`src/rtl/trp_pkg.sv`:
```
// trp_pkg: line constants, tick-rate constants and FSM state encoding shared by the
// trapezoid pulse generator and detector.
package trp_pkg;
    localparam int TRP_NS0     = 2048;
    localparam int TRP_NP      = 20;
    localparam int TRP_NRF     = 4;
    localparam int TRP_BR      = 1000;
    localparam int TRP_TICK_HZ = TRP_BR * TRP_NP;

    typedef enum logic [1:0] {
        IDLE = 2'd0,
        ACQ  = 2'd1,
        HOLD = 2'd2
    } state_t;
endpackage

```
`src/rtl/trp_peak_acc.sv`:
```
// trp_peak_acc: midscale-relative deviation, |dev|, signed window accumulator and peak register.
module trp_peak_acc
    import trp_pkg::*;
#(
    parameter int NS0 = TRP_NS0
) (
    input  logic               clk,
    input  logic               rst_n,
    input  logic [11:0]        adc,
    input  logic               clr,
    input  logic               load,
    input  logic               en,
    output logic               dev_neg,
    output logic [11:0]        dev_abs,
    output logic signed [18:0] acc_nx,
    output logic [11:0]        peak_nx
);
    logic signed [12:0] dev;
    logic signed [18:0] acc_q;
    logic [11:0]        peak_q;

    // acc_nx/peak_nx already include the current sample so the FSM can publish them on the last tick
    always_comb begin
        dev     = $signed({1'b0, adc}) - $signed(13'(NS0));
        dev_neg = dev[12];
        dev_abs = dev_neg ? 12'(-dev) : dev[11:0];
        acc_nx  = load ? {{6{dev[12]}}, dev} : acc_q + {{6{dev[12]}}, dev};
        peak_nx = (load || dev_abs > peak_q) ? dev_abs : peak_q;
    end

    always_ff @(posedge clk or negedge rst_n) begin
        if (!rst_n) begin
            acc_q  <= '0;
            peak_q <= '0;
        end else if (clr) begin
            acc_q  <= '0;
            peak_q <= '0;
        end else if (load || en) begin
            acc_q  <= acc_nx;
            peak_q <= peak_nx;
        end
    end
endmodule

```
`src/rtl/trp_pulse_detector.sv`:
```
// trp_pulse_detector: detects trapezoid pulses and reports sign, peak and window sum.
// Optional TRP_DET_STAT_EN adds n_pulse/n_err statistics counters.
module trp_pulse_detector
    import trp_pkg::*;
#(
    parameter int NS0   = TRP_NS0,
    parameter int TH    = 64,
    parameter int NP    = TRP_NP,
    parameter int QUIET = 4
) (
    input  logic               clk,
    input  logic               rst_n,
    input  logic               ce,
    input  logic [11:0]        adc,
    output logic               S,
    output logic [11:0]        AMP,
    output logic signed [18:0] SUM,
    output logic               rdy,
    output logic               err,
    output logic               busy
`ifdef TRP_DET_STAT_EN
    ,
    output logic [15:0]        n_pulse,
    output logic [15:0]        n_err
`endif
);
    state_t             state_q;
    logic [5:0]         cnt_q;
    logic [3:0]         quiet_q;
    logic               s_cur_q, err_cur_q;
    logic               s_q, err_q, rdy_q, busy_q;
    logic [11:0]        amp_q;
    logic signed [18:0] sum_q;
    logic               dev_neg, over, opp;
    logic [11:0]        dev_abs, peak_nx;
    logic signed [18:0] acc_nx;
`ifdef TRP_DET_STAT_EN
    logic [15:0]        n_pulse_q, n_err_q;
`endif

    // s_cur_q=1 means positive, so equal to dev_neg means opposite sign
    assign over = dev_abs > 12'(TH);
    assign opp  = over && (dev_neg == s_cur_q);

    trp_peak_acc #(.NS0(NS0)) u_pa (
        .clk     (clk),
        .rst_n   (rst_n),
        .adc     (adc),
        .clr     (ce && state_q == HOLD),
        .load    (ce && state_q == IDLE && over),
        .en      (ce && state_q == ACQ),
        .dev_neg (dev_neg),
        .dev_abs (dev_abs),
        .acc_nx  (acc_nx),
        .peak_nx (peak_nx)
    );

    always_ff @(posedge clk or negedge rst_n) begin
        if (!rst_n) begin
            state_q   <= IDLE;
            cnt_q     <= '0;
            quiet_q   <= '0;
            s_cur_q   <= 1'b0;
            err_cur_q <= 1'b0;
            s_q       <= 1'b0;
            amp_q     <= '0;
            sum_q     <= '0;
            err_q     <= 1'b0;
            rdy_q     <= 1'b0;
            busy_q    <= 1'b0;
`ifdef TRP_DET_STAT_EN
            n_pulse_q <= '0;
            n_err_q   <= '0;
`endif
        end else begin
            rdy_q <= 1'b0;
            if (ce) begin
                case (state_q)
                    IDLE: if (over) begin
                        state_q   <= ACQ;
                        s_cur_q   <= ~dev_neg;
                        err_cur_q <= 1'b0;
                        cnt_q     <= 6'd1;
                        busy_q    <= 1'b1;
                    end
                    ACQ: begin
                        cnt_q     <= cnt_q + 6'd1;
                        err_cur_q <= err_cur_q | opp;
                        if (cnt_q == 6'(NP - 1)) begin
                            state_q <= HOLD;
                            quiet_q <= '0;
                            s_q     <= s_cur_q;
                            amp_q   <= peak_nx;
                            sum_q   <= acc_nx;
                            err_q   <= err_cur_q | opp;
                            rdy_q   <= 1'b1;
`ifdef TRP_DET_STAT_EN
                            n_pulse_q <= n_pulse_q + 16'd1;
                            n_err_q   <= n_err_q + {15'd0, err_cur_q | opp};
`endif
                        end
                    end
                    HOLD: begin
                        if (over) begin
                            quiet_q <= '0;
                        end else if (quiet_q == 4'(QUIET - 1)) begin
                            quiet_q <= '0;
                            cnt_q   <= '0;
                            state_q <= IDLE;
                            busy_q  <= 1'b0;
                        end else begin
                            quiet_q <= quiet_q + 4'd1;
                        end
                    end
                    default: state_q <= IDLE;
                endcase
            end
        end
    end

    assign S    = s_q;
    assign AMP  = amp_q;
    assign SUM  = sum_q;
    assign err  = err_q;
    assign rdy  = rdy_q;
    assign busy = busy_q;
`ifdef TRP_DET_STAT_EN
    assign n_pulse = n_pulse_q;
    assign n_err   = n_err_q;
`endif
endmodule

```
`config.mk`:
```
export PLATFORM = asap7
export DESIGN_NAME = trp_pulse_detector
export DESIGN_NICKNAME = d
export VERILOG_FILES = /design/src/rtl/trp_pkg.sv /design/src/rtl/trp_peak_acc.sv /design/src/rtl/trp_pulse_detector.sv
export SDC_FILE = /design/constraint.sdc
export NUM_CORES = 1
export LEC_CHECK = 0
export BUFFER_PORTS_ARGS = -buffer_cell BUFx4_ASAP7_75t_R
export CAP_MARGIN = 10
export CORE_MARGIN = 2
export CORE_UTILIZATION = 55
export CORNER = BC
export CTS_CLUSTER_DIAMETER = 40
export CTS_CLUSTER_SIZE = 8
export DETAILED_ROUTE_END_ITERATION = 6
export PLACE_DENSITY = 0.75
export SYNTH_ARGS = -nofsm -noshare
export SYNTH_HDL_FRONTEND = slang
export SYNTH_SLANG_ARGS = --single-unit
export TNS_END_PERCENT = 5
```
`constraint.sdc`:
```
# times in ps, capacitances in fF
create_clock -name clk -period 503 [get_ports clk]
set_input_delay 25.15 -clock clk [delete_from_list [all_inputs] [get_ports clk]]
set_output_delay 25.15 -clock clk [all_outputs]
set_load 1 [all_outputs]
```
==> summary.json, run 1 <==
{
  "status": {
    "status": "finished with violations",
    "violations": "hold timing"
  },
  "timing": {
    "pins_over_slew_limit": 0,
    "finalSetupViolations": 0,
    "unrepaired_setup_endpoints_after_global_routing": "no",
    "fmax_mhz": 2850,
    "clock_skew_after_layout_ps": 3.84,
    "maxSlewHeadroom": 0.364,
    "finalCritPeriodShare": 0.698,
    "worst_slew_pin_slew_ps": 203,
    "fin_hold_ws_ps": -0.585,
    "totalNegativeSetupSlack_ps": 0,
    "finalHoldViolCount": 1,
    "final.min_clock_period_ps": 351
  },
  "clocking": {
    "cts.reportedPaths.clkPinSlew_ps": 17,
    "cts_tree": "built",
    "clock_sinks": 80,
    "cts.path.max_buffers": 2,
    "cts-root-buf": "BUFx4_ASAP7_75t_R",
    "cts_setup_buffers": 0,
    "cts-resized-gates": 0,
    "worstSkewPairLatency_ps": 49,
    "cts_hold_repair.buffers": 0,
    "h-tree-depth": 3,
    "cts_made_buffers": 9
  },
  "min_path": {
    "hold_path.class": "primary input to async pin"
  },
  "finish": {
    "layout.filler_cells": 769,
    "drive_gt1_frac": 0.293,
    "antenna_cells": 0,
    "nets": 748,
    "flow.area_growth_from_synthesis_pct": 12.1,
    "layoutNonFillerInstCount": 826
  },
  "synthesis": {
    "ys_seq_area_frac": 0.361,
    "leading_cell_type_by_number_of_instances_after_synthesis": "INVx1_ASAP7_75t_R",
    "synthCells": 630,
    "synth_async_reset_ratio": 1.00,
    "yosys_synthesis_warning_count": 1,
    "synth_largest_type_area_fraction": 0.361,
    "synth_seq_cells": 80,
    "total_standard_cell_area_after_synthesis_um2": 84.0,
    "ys_dominant_reg_cell": "DFFASRHQNx1_ASAP7_75t_R",
    "netlist_top_cells_area": "DFFASRHQNx1_ASAP7_75t_R 36%, XNOR2x2_ASAP7_75t_R 6.9%, INVx1_ASAP7_75t_R 5.1%",
    "synth_common_cells": "98 x INVx1_ASAP7_75t_R, 80 x DFFASRHQNx1_ASAP7_75t_R, 41 x NAND2x1_ASAP7_75t_R, 37 x AO21x1_ASAP7_75t_R",
    "syn_area_per_cell_um2": 0.133,
    "yosys.cell_types.count": 39,
    "top_cell_type_by_total_area_after_synthesis": "DFFASRHQNx1_ASAP7_75t_R"
  },
  "power_and_ir_drop": {
    "pwr-share-clk": 0.130,
    "sequentialPowerShare": 0.303,
    "net-switching-power_uw": 522,
    "pwr_density_cell_mw_per_mm2": 14300,
    "ir_drop_uv": 3720,
    "comb_power_share": 0.567,
    "cellInternalPower_uw": 821,
    "static-leakage-power_uw": 0.0528,
    "p_sw_frac": 0.389
  },
  "setup_path": {
    "critPathBufInv": 3,
    "worst_path_most_repeated_cell": "INVx1_ASAP7_75t_R",
    "crit_path_cell_trace": "INVx1 -> AND2x2 -> FAx1 -> INVx1 -> FAx1 -> INVx1 -> MAJx2 -> AO221x1 -> AO21x1 -> AO31x2 -> NAND2x1 -> AO22x1 -> AO21x1 -> AND4x1 -> AO22x1",
    "critPathKind": "register to register",
    "slowest_stage": "DFFASRHQNx1_ASAP7_75t_R",
    "critical_path.endpoint_type": "register",
    "cp_slowest_stage_delay_ps": 40,
    "arrival_time_at_the_worst_endpoint_ps": 385,
    "critical_path_required_ps": 537,
    "cp-start-kind": "register",
    "largest_fanout_of_any_net_on_the_critical_path": 8,
    "worst_path_dominant_cell_family": "compound AO/OA/AOI/OAI gates"
  },
  "grt": {
    "grt.overflow.total": 0,
    "grt_max_degree": 81,
    "grt_first_pass_wirelength_um": 2740,
    "grtUsageTotal": 0.0775,
    "vias_in_the_first_global_route": 5606
  },
  "die": {
    "die_h_um": 16.4,
    "coreArea_um2": 149,
    "floorplan.rows": 45,
    "die_width_um": 16.4,
    "initial_core_util": 0.564,
    "pin_count": 50,
    "die-area_um2": 268
  },
  "drt": {
    "wire_per_inst_um": 2.03,
    "first_pass_iters": 4,
    "routed-via-count": 6155,
    "postRouteWirelength_um": 1680,
    "postRouteAntennaNets": 0,
    "via_per_inst": 7.45,
    "detail_route.iter0.violations": 229,
    "drc": 0
  },
  "place": {
    "placedCellCount": 810,
    "io_buffers": 49,
    "place.gp.congestion": 0.589,
    "place_hpwl_um": 1230
  },
  "flow_run": {
    "cap_violations": 0
  }
}
[metal layers]
metal / up-vias / wire length (um) / global-route usage
M7: - / 0 / 0
M1: 2281 / - / -
M6: 0 / 0 / 0
M4: 48 / 174 / 0.0209
M2: 3431 / 625 / 0.179
M5: 0 / 52 / 0.0243
M3: 395 / 826 / 0.154
[stage by stage]
stage | area [um2] | hold WS [ps] | util | total power (uW) | worst slack, ps
after global routing | 94.2 | 3.54 | 0.632 | 1390 | 138
after global placement | 92.0 | 38.0 | 0.618 | 1160 | 117
after CTS | 94.2 | 4.63 | 0.632 | 1350 | 152
after floorplan | 87.5 | 8.25 | - | 1080 | 175
after detailed placement | 92.2 | 38.2 | 0.619 | 1170 | 112
final | 94.2 | -0.585 | 0.632 | 1340 | 152
[sequential cells by signal, summed over array words and instances, names as in the netlist]
| register | cells |
|---|---|
| err_cur_q | 1 |
| rdy | 1 |
| AMP | 12 |
| quiet_q | 4 |
| s_cur_q | 1 |
| busy | 1 |
| u_pa.peak_q | 12 |
| err | 1 |
| SUM | 19 |
| cnt_q | 6 |
| u_pa.acc_q | 19 |
| state_q | 2 |
| S | 1 |
[cell families after synthesis]
logic type	synth area share
AO/OA/AOI/OAI	0.239
XOR/XNOR	0.0788
adder cells (fa/ha/maj)	0.0173
buffers and inverters	0.0893
flip-flops	0.361
other	0.000520
AND/OR/NAND/NOR	0.214
[power groups by stage]
stage	Combinational (uW)	Clock [uW]	Sequential, uW
final	762	174	407
after global routing	793	185	413
after CTS	761	178	407
after detailed placement	758	0	413
after global placement	750	0	410
after floorplan	697	0	385
[area by class of cell]
cell class | instances | area [um2] | share of cell area
Multi-Input combinational cell | 411 | 46.2 | 0.490
Timing Repair Buffer | 51 | 5.32 | 0.0565
Sequential cell | 80 | 30.3 | 0.322
Clock buffer | 15 | 1.88 | 0.0200
Tie cell | 80 | 3.50 | 0.0372
Tap cell | 90 | 2.62 | 0.0279
Inverter | 98 | 4.29 | 0.0455
Clock inverter | 1 | 0.0729 | 0.000774
[final timing paths]
check	from	end	slack, ps	cells after the start
max	u_pa.acc_q[0]	u_pa.acc_q[15]	152	15
min	rst_n	SUM[12]	-0.6	1
max reg2reg	u_pa.acc_q[0]	u_pa.acc_q[15]	152	15
min reg2reg	err_cur_q	err_cur_q	39	1
max in group asynchronous	rst_n	u_pa.acc_q[0]	460	1
min in group clk	adc[0]	u_pa.peak_q[0]	6	2
[cells in the final DEF, fill, tap and decap left out, types with 14 or more instances in the layout]
master,n
NOR2x1_ASAP7_75t_R,15
OR2x2_ASAP7_75t_R,15
AO32x1_ASAP7_75t_R,17
AND3x1_ASAP7_75t_R,18
XNOR2x2_ASAP7_75t_R,36
AOI21x1_ASAP7_75t_R,14
BUFx4_ASAP7_75t_R,58
DFFASRHQNx1_ASAP7_75t_R,80
INVx1_ASAP7_75t_R,98
TIEHIx1_ASAP7_75t_R,80
OR3x1_ASAP7_75t_R,31
OA211x2_ASAP7_75t_R,14
NAND2x1_ASAP7_75t_R,41
OA21x2_ASAP7_75t_R,23
AO21x1_ASAP7_75t_R,37
AND2x2_ASAP7_75t_R,36
AND4x1_ASAP7_75t_R,14
Note: power is estimated with default switching activity, not from simulation.
==> inputs of run 2 (changes only) <==
--- a/config.mk
+++ b/config.mk
@@ -13,7 +13,7 @@
 export CTS_CLUSTER_DIAMETER = 40
 export CTS_CLUSTER_SIZE = 8
 export DETAILED_ROUTE_END_ITERATION = 6
-export PLACE_DENSITY = 0.75
+export PLACE_DENSITY = 0.78
 export SYNTH_ARGS = -nofsm -noshare
 export SYNTH_HDL_FRONTEND = slang
 export SYNTH_SLANG_ARGS = --single-unit
==> constraint.sdc (replaced) <==
# times in ps, capacitances in fF
create_clock -name clk -period 310 [get_ports clk]
set_input_delay 15.5 -clock clk [delete_from_list [all_inputs] [get_ports clk]]
set_output_delay 15.5 -clock clk [all_outputs]
set_load 1 [all_outputs]
==> run 2 against run 1 <==
  * The run ends with setup timing unresolved
  * Wire length is 2.7% higher
  * Hold slack improved by 3.7 ps
  * Non-clock buffer count up 65
  * Fmax is 5.7% higher
  * Final cell count up 7.7%
  * Critical path depth is the same
  * Total power grew 71%
  * Clock skew down 0.82 ps
==> summary.json, run 2 (synthesis gave the netlist of run 1 again) <==
{
  "finish": {
    "multiInputGateArea": {"value": 46.3, "unit": "um2", "change": "+0.35%"},
    "layout.cells.most_common_list": "98 x INVx1_ASAP7_75t_R, 80 x DFFASRHQNx1_ASAP7_75t_R, 80 x TIEHIx1_ASAP7_75t_R",
    "antenna_cells": {"value": 0, "change": "unchanged"},
    "nets": {"value": 813, "change": "+8.7%"},
    "layout_commonest_cell": "INVx1_ASAP7_75t_R",
    "layout.core_utilization": {"value": 0.671, "change": "+0.0388"},
    "layout.filler_cells": {"value": 765, "change": "-0.52%"},
    "design_area_final": {"value": 99.9, "unit": "um2", "change": "+6.1%"},
    "flow.area_growth_from_synthesis_pct": 18.9,
    "drive_gt1_frac": {"value": 0.356, "change": "+0.0628"},
    "seqCellArea": {"value": 30.3, "unit": "um2", "change": "unchanged"}
  },
  "drt": {
    "wl_m4": {"value": 174, "unit": "um", "change": "unchanged"},
    "wl_m3": {"value": 853, "unit": "um", "change": "+3.3%"},
    "via_per_inst": {"value": 7.18, "change": "-3.6%"},
    "wire_per_inst": {"value": 1.94, "unit": "um", "change": "-4.7%"},
    "routed-via-count": {"value": 6392, "change": "+3.9%"},
    "postRouteAntennaNets": {"value": 0, "change": "unchanged"},
    "highest_layer": "M5",
    "drc": {"value": 0, "change": "unchanged"},
    "detail_route.iter0.violations": {"value": 249, "change": "+8.7%"},
    "postRouteWirelength": {"value": 1720, "unit": "um", "change": "+2.7%"},
    "first_pass_iters": {"value": 4, "change": "unchanged"},
    "drt-m2-wl": {"value": 643, "unit": "um", "change": "+2.9%"}
  },
  "clocking": {
    "cts_made_buffers": {"value": 9, "change": "unchanged"},
    "worstSkewPairLatency": {"value": 48, "unit": "ps", "change": "about the same"},
    "h-tree-depth": {"value": 3, "change": "unchanged"},
    "clock_sinks": {"value": 80, "change": "unchanged"},
    "cts-root-buf": "BUFx4_ASAP7_75t_R",
    "cts_tree": "built",
    "cts.reportedPaths.clkPinSlew": {"value": 17, "unit": "ps", "change": "about the same"},
    "cts.path.max_buffers": {"value": 2, "change": "unchanged"}
  },
  "setup_path": {
    "crit-reg2reg-capture": "u_pa.acc_q[15]",
    "startpoint_of_the_worst_slack_reg_to_reg_timing_path": "u_pa.acc_q[0]",
    "critPathKind": "register to register",
    "cp-start-kind": "register",
    "arrival_time_at_the_worst_endpoint": {"value": 366, "unit": "ps", "change": "-19 ps"},
    "critical_path.endpoint_type": "register",
    "r2r.worst_path.cells": {"value": 15, "change": "unchanged"},
    "largest_fanout_of_any_net_on_the_critical_path": {"value": 8, "change": "unchanged"},
    "rrSetupSlack": {"value": -22, "unit": "ps", "change": "-174 ps"},
    "critical_path_required": {"value": 345, "unit": "ps", "change": "-193 ps"}
  },
  "timing": {
    "final.min_clock_period": {"value": 332, "unit": "ps", "change": "-19.1 ps"},
    "finalSetupViolations": {"value": 13, "change": "+13"},
    "fmax": {"value": 3010, "unit": "MHz", "change": "+5.7%"},
    "setup_ws": {"value": -22.0, "unit": "ps", "change": "-174 ps"},
    "clock_skew_after_layout": {"value": 3.02, "unit": "ps", "change": "-0.822 ps"},
    "finalHoldViolCount": {"value": 0, "change": "-1"},
    "maxSlewHeadroom": {"value": 0.456, "change": "+0.0919"},
    "worst_slew_pin_slew": {"value": 174, "unit": "ps", "change": "-29.4 ps"},
    "pins_over_slew_limit": {"value": 0, "change": "unchanged"},
    "unrepaired_setup_endpoints_after_global_routing": "yes",
    "finalCritPeriodShare": {"value": 1.07, "change": "+0.373"}
  },
  "die": {
    "die-area": {"value": 268, "unit": "um2", "change": "unchanged"},
    "initial_core_util": {"value": 0.564, "change": "unchanged"},
    "die_width": {"value": 16.4, "unit": "um", "change": "unchanged"},
    "floorplan.rows": {"value": 45, "change": "unchanged"},
    "die_h": {"value": 16.4, "unit": "um", "change": "unchanged"},
    "coreArea": {"value": 149, "unit": "um2", "change": "unchanged"},
    "pin_count": {"value": 50, "change": "unchanged"}
  },
  "place": {
    "dpl-instance-area": {"value": 96.8, "unit": "um2", "change": "+4.9%"},
    "io_buffers": {"value": 49, "change": "unchanged"},
    "place_hpwl": {"value": 1300, "unit": "um", "change": "+5.1%"},
    "place.gp.congestion": {"value": 0.599, "change": "+1.6%"}
  },
  "power_and_ir_drop": {
    "pwr_density_cell": {"value": 23000, "unit": "mW/mm2", "change": "+61%"},
    "ir_drop": {"value": 6720, "unit": "uV", "change": "+81%"},
    "static-leakage-power": {"value": 0.0583, "unit": "uW", "change": "+10%"}
  },
  "grt": {
    "grt.overflow.total": {"value": 0, "change": "unchanged"},
    "grtUsageTotal": {"value": 0.0795, "change": "+0.00203"},
    "grt_first_pass_wirelength": {"value": 2820, "unit": "um", "change": "+2.7%"},
    "vias_in_the_first_global_route": {"value": 5808, "change": "+3.6%"},
    "grt_max_degree": {"value": 81, "change": "unchanged"}
  },
  "flow_run": {
    "cap_violations": {"value": 0, "change": "unchanged"}
  },
  "status": {
    "status": "finished with violations",
    "violations": "setup timing"
  },
  "min_path": {
    "hold_path.class": "primary input to async pin"
  }
}
[run 2: through the flow]
step           total power (uW)  setup TNS [ps]  cells  hold slack [ps]  setup WS (ps)
5_1_grt                    2380            -279    890             2.69          -29.7
4_1_cts                    2290            -174    887            0.154          -25.4
3_3_place_gp               1970            -260    861             38.0          -19.2
6_report                   2300            -164    890             3.11          -22.0
2_1_floorplan              1760            -113    709            -1.40          -16.3
3_5_place_dp               1990            -377    861             38.8          -24.1
[run 2: critical path, cell delays in order (launching register included)]
cell and delay [ps]:
DFFASRHQNx1_ASAP7_75t_R 41, INVx1_ASAP7_75t_R 9, AND2x2_ASAP7_75t_R 17, FAx1_ASAP7_75t_R 20, INVx1_ASAP7_75t_R 13, FAx1_ASAP7_75t_R 21
INVx1_ASAP7_75t_R 9, MAJx2_ASAP7_75t_R 21, AO221x1_ASAP7_75t_R 27, AO21x1_ASAP7_75t_R 22, AO31x2_ASAP7_75t_R 25, NAND2x2_ASAP7_75t_R 17
AO22x2_ASAP7_75t_R 20, AO21x1_ASAP7_75t_R 14, AND4x1_ASAP7_75t_R 24, AO22x1_ASAP7_75t_R 17
[run 2: final cells by class]
| class | count | area share |
|---|---|---|
| multi-input cells | 411 | 0.463 |
| flip-flops and latches | 80 | 0.303 |
| repair buffers | 116 | 0.110 |
| inverters | 98 | 0.0429 |
| tie cells | 80 | 0.0350 |
| well taps | 90 | 0.0263 |
| clock buffers | 14 | 0.0181 |
| clock inverters | 1 | 0.000875 |
[run 2: report_power, final]
part / total [uW] / switching, uW / internal (uW)
Sequential: 647 / 134 / 512
Combinational: 1380 / 610 / 767
Clock: 279 / 132 / 147
Total: 2300 / 876 / 1430
[run 2: worst max-delay path by stage]
stage	end	from	slack, ps	cells past startpoint
2_1_floorplan	u_pa.acc_q[17]	u_pa.acc_q[0]	-16	15
3_3_place_gp	u_pa.acc_q[15]	u_pa.acc_q[0]	-19	15
3_5_place_dp	u_pa.acc_q[15]	u_pa.acc_q[0]	-24	15
4_1_cts	u_pa.acc_q[15]	u_pa.acc_q[0]	-25	15
5_1_grt	u_pa.acc_q[17]	u_pa.acc_q[0]	-30	16
6_report	u_pa.acc_q[15]	u_pa.acc_q[0]	-22	15
[run 2: timing repair]
action | 4_1_cts | 5_1_grt
setup endpoints to repair | 11 | 16
pin swaps | 15 | 11
setup buffers | 5 | 2
resized for setup | 1 | 4
hold endpoints to repair | 15 | 1
hold buffers | 6 | 1
[run 2: layer usage]
layer,global-route usage,vias to the layer above
M1,-,2410
M2,0.187,3528
M3,0.158,404
M4,0.0186,50
M5,0.0240,0
M6,0,0
M7,0,-
==> inputs of run 3 (changes only) <==
--- a/config.mk
+++ b/config.mk
@@ -14,7 +14,7 @@
 export CTS_CLUSTER_SIZE = 8
 export DETAILED_ROUTE_END_ITERATION = 6
 export PLACE_DENSITY = 0.78
+export RECOVER_POWER = 100
 export SYNTH_ARGS = -nofsm -noshare
 export SYNTH_HDL_FRONTEND = slang
 export SYNTH_SLANG_ARGS = --single-unit
-export TNS_END_PERCENT = 5
==> run 3 against run 2 <==
  * Via count up 2.7%
  * Highest routed layer unchanged
  * Register-to-register slack about the same
  * Wire length up 0.70%
  * The run still ends with setup timing unresolved
  * Largest power group unchanged
==> summary.json, run 3 (synthesis gave the netlist of run 1 again) <==
{
  "status": {
    "status": "finished with violations",
    "violations": "setup timing"
  },
  "timing": {
    "unrepaired_setup_endpoints_after_global_routing": "yes",
    "worst_slew_pin_slew": {"value": 283, "unit": "ps", "change": "+109 ps"},
    "final.min_clock_period": {"value": 331, "unit": "ps", "change": "-0.654 ps"},
    "setup_ws": {"value": -21.3, "unit": "ps", "change": "+0.654 ps"},
    "finalHoldViolCount": {"value": 0, "change": "unchanged"},
    "pins_over_slew_limit": {"value": 0, "change": "unchanged"},
    "finalCritPeriodShare": {"value": 1.07, "change": "-0.00211"},
    "fmax": {"value": 3020, "unit": "MHz", "change": "+0.20%"},
    "clock_skew_after_layout": {"value": 4.21, "unit": "ps", "change": "+1.19 ps"},
    "finalSetupViolations": {"value": 11, "change": "-2"},
    "maxSlewHeadroom": {"value": 0.117, "change": "-0.340"},
    "fin_hold_ws": {"value": 7.04, "unit": "ps", "change": "+3.94 ps"}
  },
  "die": {
    "floorplan.rows": {"value": 45, "change": "unchanged"},
    "coreArea": {"value": 149, "unit": "um2", "change": "unchanged"},
    "die_h": {"value": 16.4, "unit": "um", "change": "unchanged"},
    "initial_core_util": {"value": 0.564, "change": "unchanged"},
    "pin_count": {"value": 50, "change": "unchanged"},
    "die-area": {"value": 268, "unit": "um2", "change": "unchanged"},
    "die_width": {"value": 16.4, "unit": "um", "change": "unchanged"}
  },
  "setup_path": {
    "largest_fanout_of_any_net_on_the_critical_path": {"value": 8, "change": "unchanged"},
    "rrSetupSlack": {"value": -21, "unit": "ps", "change": "about the same"},
    "critPathKind": "register to register",
    "arrival_time_at_the_worst_endpoint": {"value": 374, "unit": "ps", "change": "+8 ps"},
    "cp-start-kind": "register",
    "critical_path_required": {"value": 353, "unit": "ps", "change": "+8 ps"},
    "endpoint": "u_pa.acc_q[15]",
    "crit-reg2reg-capture": "u_pa.acc_q[15]",
    "crit_start": "u_pa.acc_q[0]",
    "r2r.worst_path.cells": {"value": 16, "change": "+1"},
    "startpoint_of_the_worst_slack_reg_to_reg_timing_path": "u_pa.acc_q[0]",
    "critical_path.endpoint_type": "register"
  },
  "place": {
    "place.gp.congestion": {"value": 0.596, "change": "-0.42%"},
    "placedCellCount": {"value": 859, "change": "-0.23%"},
    "place_hpwl": {"value": 1300, "unit": "um", "change": "+0.19%"},
    "io_buffers": {"value": 49, "change": "unchanged"},
    "pre_cts_ws": {"value": -23.3, "unit": "ps", "change": "+0.815 ps"}
  },
  "grt": {
    "grt_max_degree": {"value": 81, "change": "unchanged"},
    "vias_in_the_first_global_route": {"value": 5895, "change": "+1.5%"},
    "grtUsageTotal": {"value": 0.0792, "change": "-0.000318"},
    "grt.overflow.total": {"value": 0, "change": "unchanged"},
    "grt_first_pass_wirelength": {"value": 2840, "unit": "um", "change": "+0.75%"}
  },
  "finish": {
    "nets": {"value": 818, "change": "+0.62%"},
    "flow.area_growth_from_synthesis_pct": 19.1,
    "drive_gt1_frac": {"value": 0.360, "change": "+0.00355"},
    "layout.cells.most_common_list": "98 x INVx1_ASAP7_75t_R, 80 x DFFASRHQNx1_ASAP7_75t_R, 80 x TIEHIx1_ASAP7_75t_R",
    "layout_commonest_cell": "INVx1_ASAP7_75t_R",
    "antenna_cells": {"value": 0, "change": "unchanged"},
    "layoutNonFillerInstCount": {"value": 896, "change": "+0.67%"}
  },
  "power_and_ir_drop": {
    "report.power.total": {"value": 2320, "unit": "uW", "change": "+0.89%"},
    "static-leakage-power": {"value": 0.0581, "unit": "uW", "change": "-0.39%"},
    "ir_drop": {"value": 6400, "unit": "uV", "change": "-4.8%"},
    "pwr_density_cell": {"value": 23200, "unit": "mW/mm2", "change": "+0.72%"}
  },
  "drt": {
    "detail_route.iter0.violations": {"value": 145, "change": "-42%"},
    "routed-via-count": {"value": 6567, "change": "+2.7%"},
    "postRouteWirelength": {"value": 1740, "unit": "um", "change": "+0.70%"},
    "wire_per_inst": {"value": 1.94, "unit": "um", "change": "about the same"},
    "postRouteAntennaNets": {"value": 0, "change": "unchanged"},
    "drc": {"value": 0, "change": "unchanged"},
    "via_per_inst": {"value": 7.33, "change": "+2.0%"},
    "first_pass_iters": {"value": 3, "change": "-1"}
  },
  "flow_run": {
    "cap_violations": {"value": 0, "change": "unchanged"}
  },
  "clocking": {
    "cts.reportedPaths.clkPinSlew": {"value": 19, "unit": "ps", "change": "about the same"},
    "cts.path.max_buffers": {"value": 2, "change": "unchanged"},
    "cts_made_buffers": {"value": 9, "change": "unchanged"},
    "cts-root-buf": "BUFx4_ASAP7_75t_R",
    "h-tree-depth": {"value": 3, "change": "unchanged"},
    "worstSkewPairLatency": {"value": 49, "unit": "ps", "change": "about the same"},
    "cts_tree": "built",
    "clock_sinks": {"value": 80, "change": "unchanged"}
  },
  "min_path": {
    "hold_path.class": "primary input to register"
  }
}
[run 3: cell types whose count changed in the layout (fill, tap and decap cells not counted), sizes merged]
cell / before / now
INV: 99 / 100
BUF: 130 / 135
[run 3: worst max-delay path: stages (launching register included)]
cell and delay, ps:
DFFASRHQNx1_ASAP7_75t_R 41, INVx1_ASAP7_75t_R 9, AND2x2_ASAP7_75t_R 16, FAx1_ASAP7_75t_R 19, INVx1_ASAP7_75t_R 13, FAx1_ASAP7_75t_R 21, INVx1_ASAP7_75t_R 9, MAJx2_ASAP7_75t_R 21
AO221x1_ASAP7_75t_R 27, AO21x1_ASAP7_75t_R 21, AO31x2_ASAP7_75t_R 26, BUFx3_ASAP7_75t_R 19, NOR2x1_ASAP7_75t_R 8, AND5x1_ASAP7_75t_R 31, OAI21x1_ASAP7_75t_R 8, AND4x1_ASAP7_75t_R 16
AO22x1_ASAP7_75t_R 19
[run 3: worst min-delay path by stage]
stage	slack [ps]	cells past startpoint	start	endpoint
after CTS	6	4	adc[5]	u_pa.acc_q[5]
after global routing	5	4	adc[5]	u_pa.acc_q[5]
final	7	4	adc[5]	u_pa.acc_q[5]
after global placement	38	1	err_cur_q	err_cur_q
after floorplan	-1	0	rst_n	AMP[0]
after detailed placement	39	1	err_cur_q	err_cur_q
[run 3: area by class of cell]
class,instances,area [um2]
Sequential cell,80,30.3
Tap cell,90,2.62
Fill cell,753,48.8
Clock inverter,2,0.175
Tie cell,80,3.50
Timing Repair Buffer,121,11.3
Multi-Input combinational cell,411,46.5
Clock buffer,14,1.39
Inverter,98,4.29
[run 3: power by group]
group | switching [uW] | internal [uW]
clock | 135 | 104
sequential | 131 | 513
combinational | 629 | 810
[run 3: timing repair]
| action | CTS | global route |
|---|---|---|
| gates resized for setup | 4 | 6 |
| setup buffers | 10 | 5 |
| setup endpoints to repair | 13 | 19 |
| hold endpoints to repair | 10 | 0 |
| pin swaps | 22 | 24 |
| hold buffers | 7 | 0 |
[run 3: per-layer routing]
metal	track usage	routed length, um	vias to the layer above	share of wire
M7	0.000428	0	-	0
M6	0	0	0	0
M5	0.0225	51	0	0.029
M4	0.0196	196	56	0.11
M3	0.157	838	478	0.48
M2	0.187	648	3612	0.37
M1	-	-	2421	-
[run 3: through the flow]
step	setup TNS, ps	util	cell area, um2
after floorplan	-106	-	87.5
after global placement	-250	0.649	96.6
after detailed placement	-367	0.649	96.6
after CTS	-150	0.670	99.7
after global routing	-295	0.672	100
final	-151	0.672	100
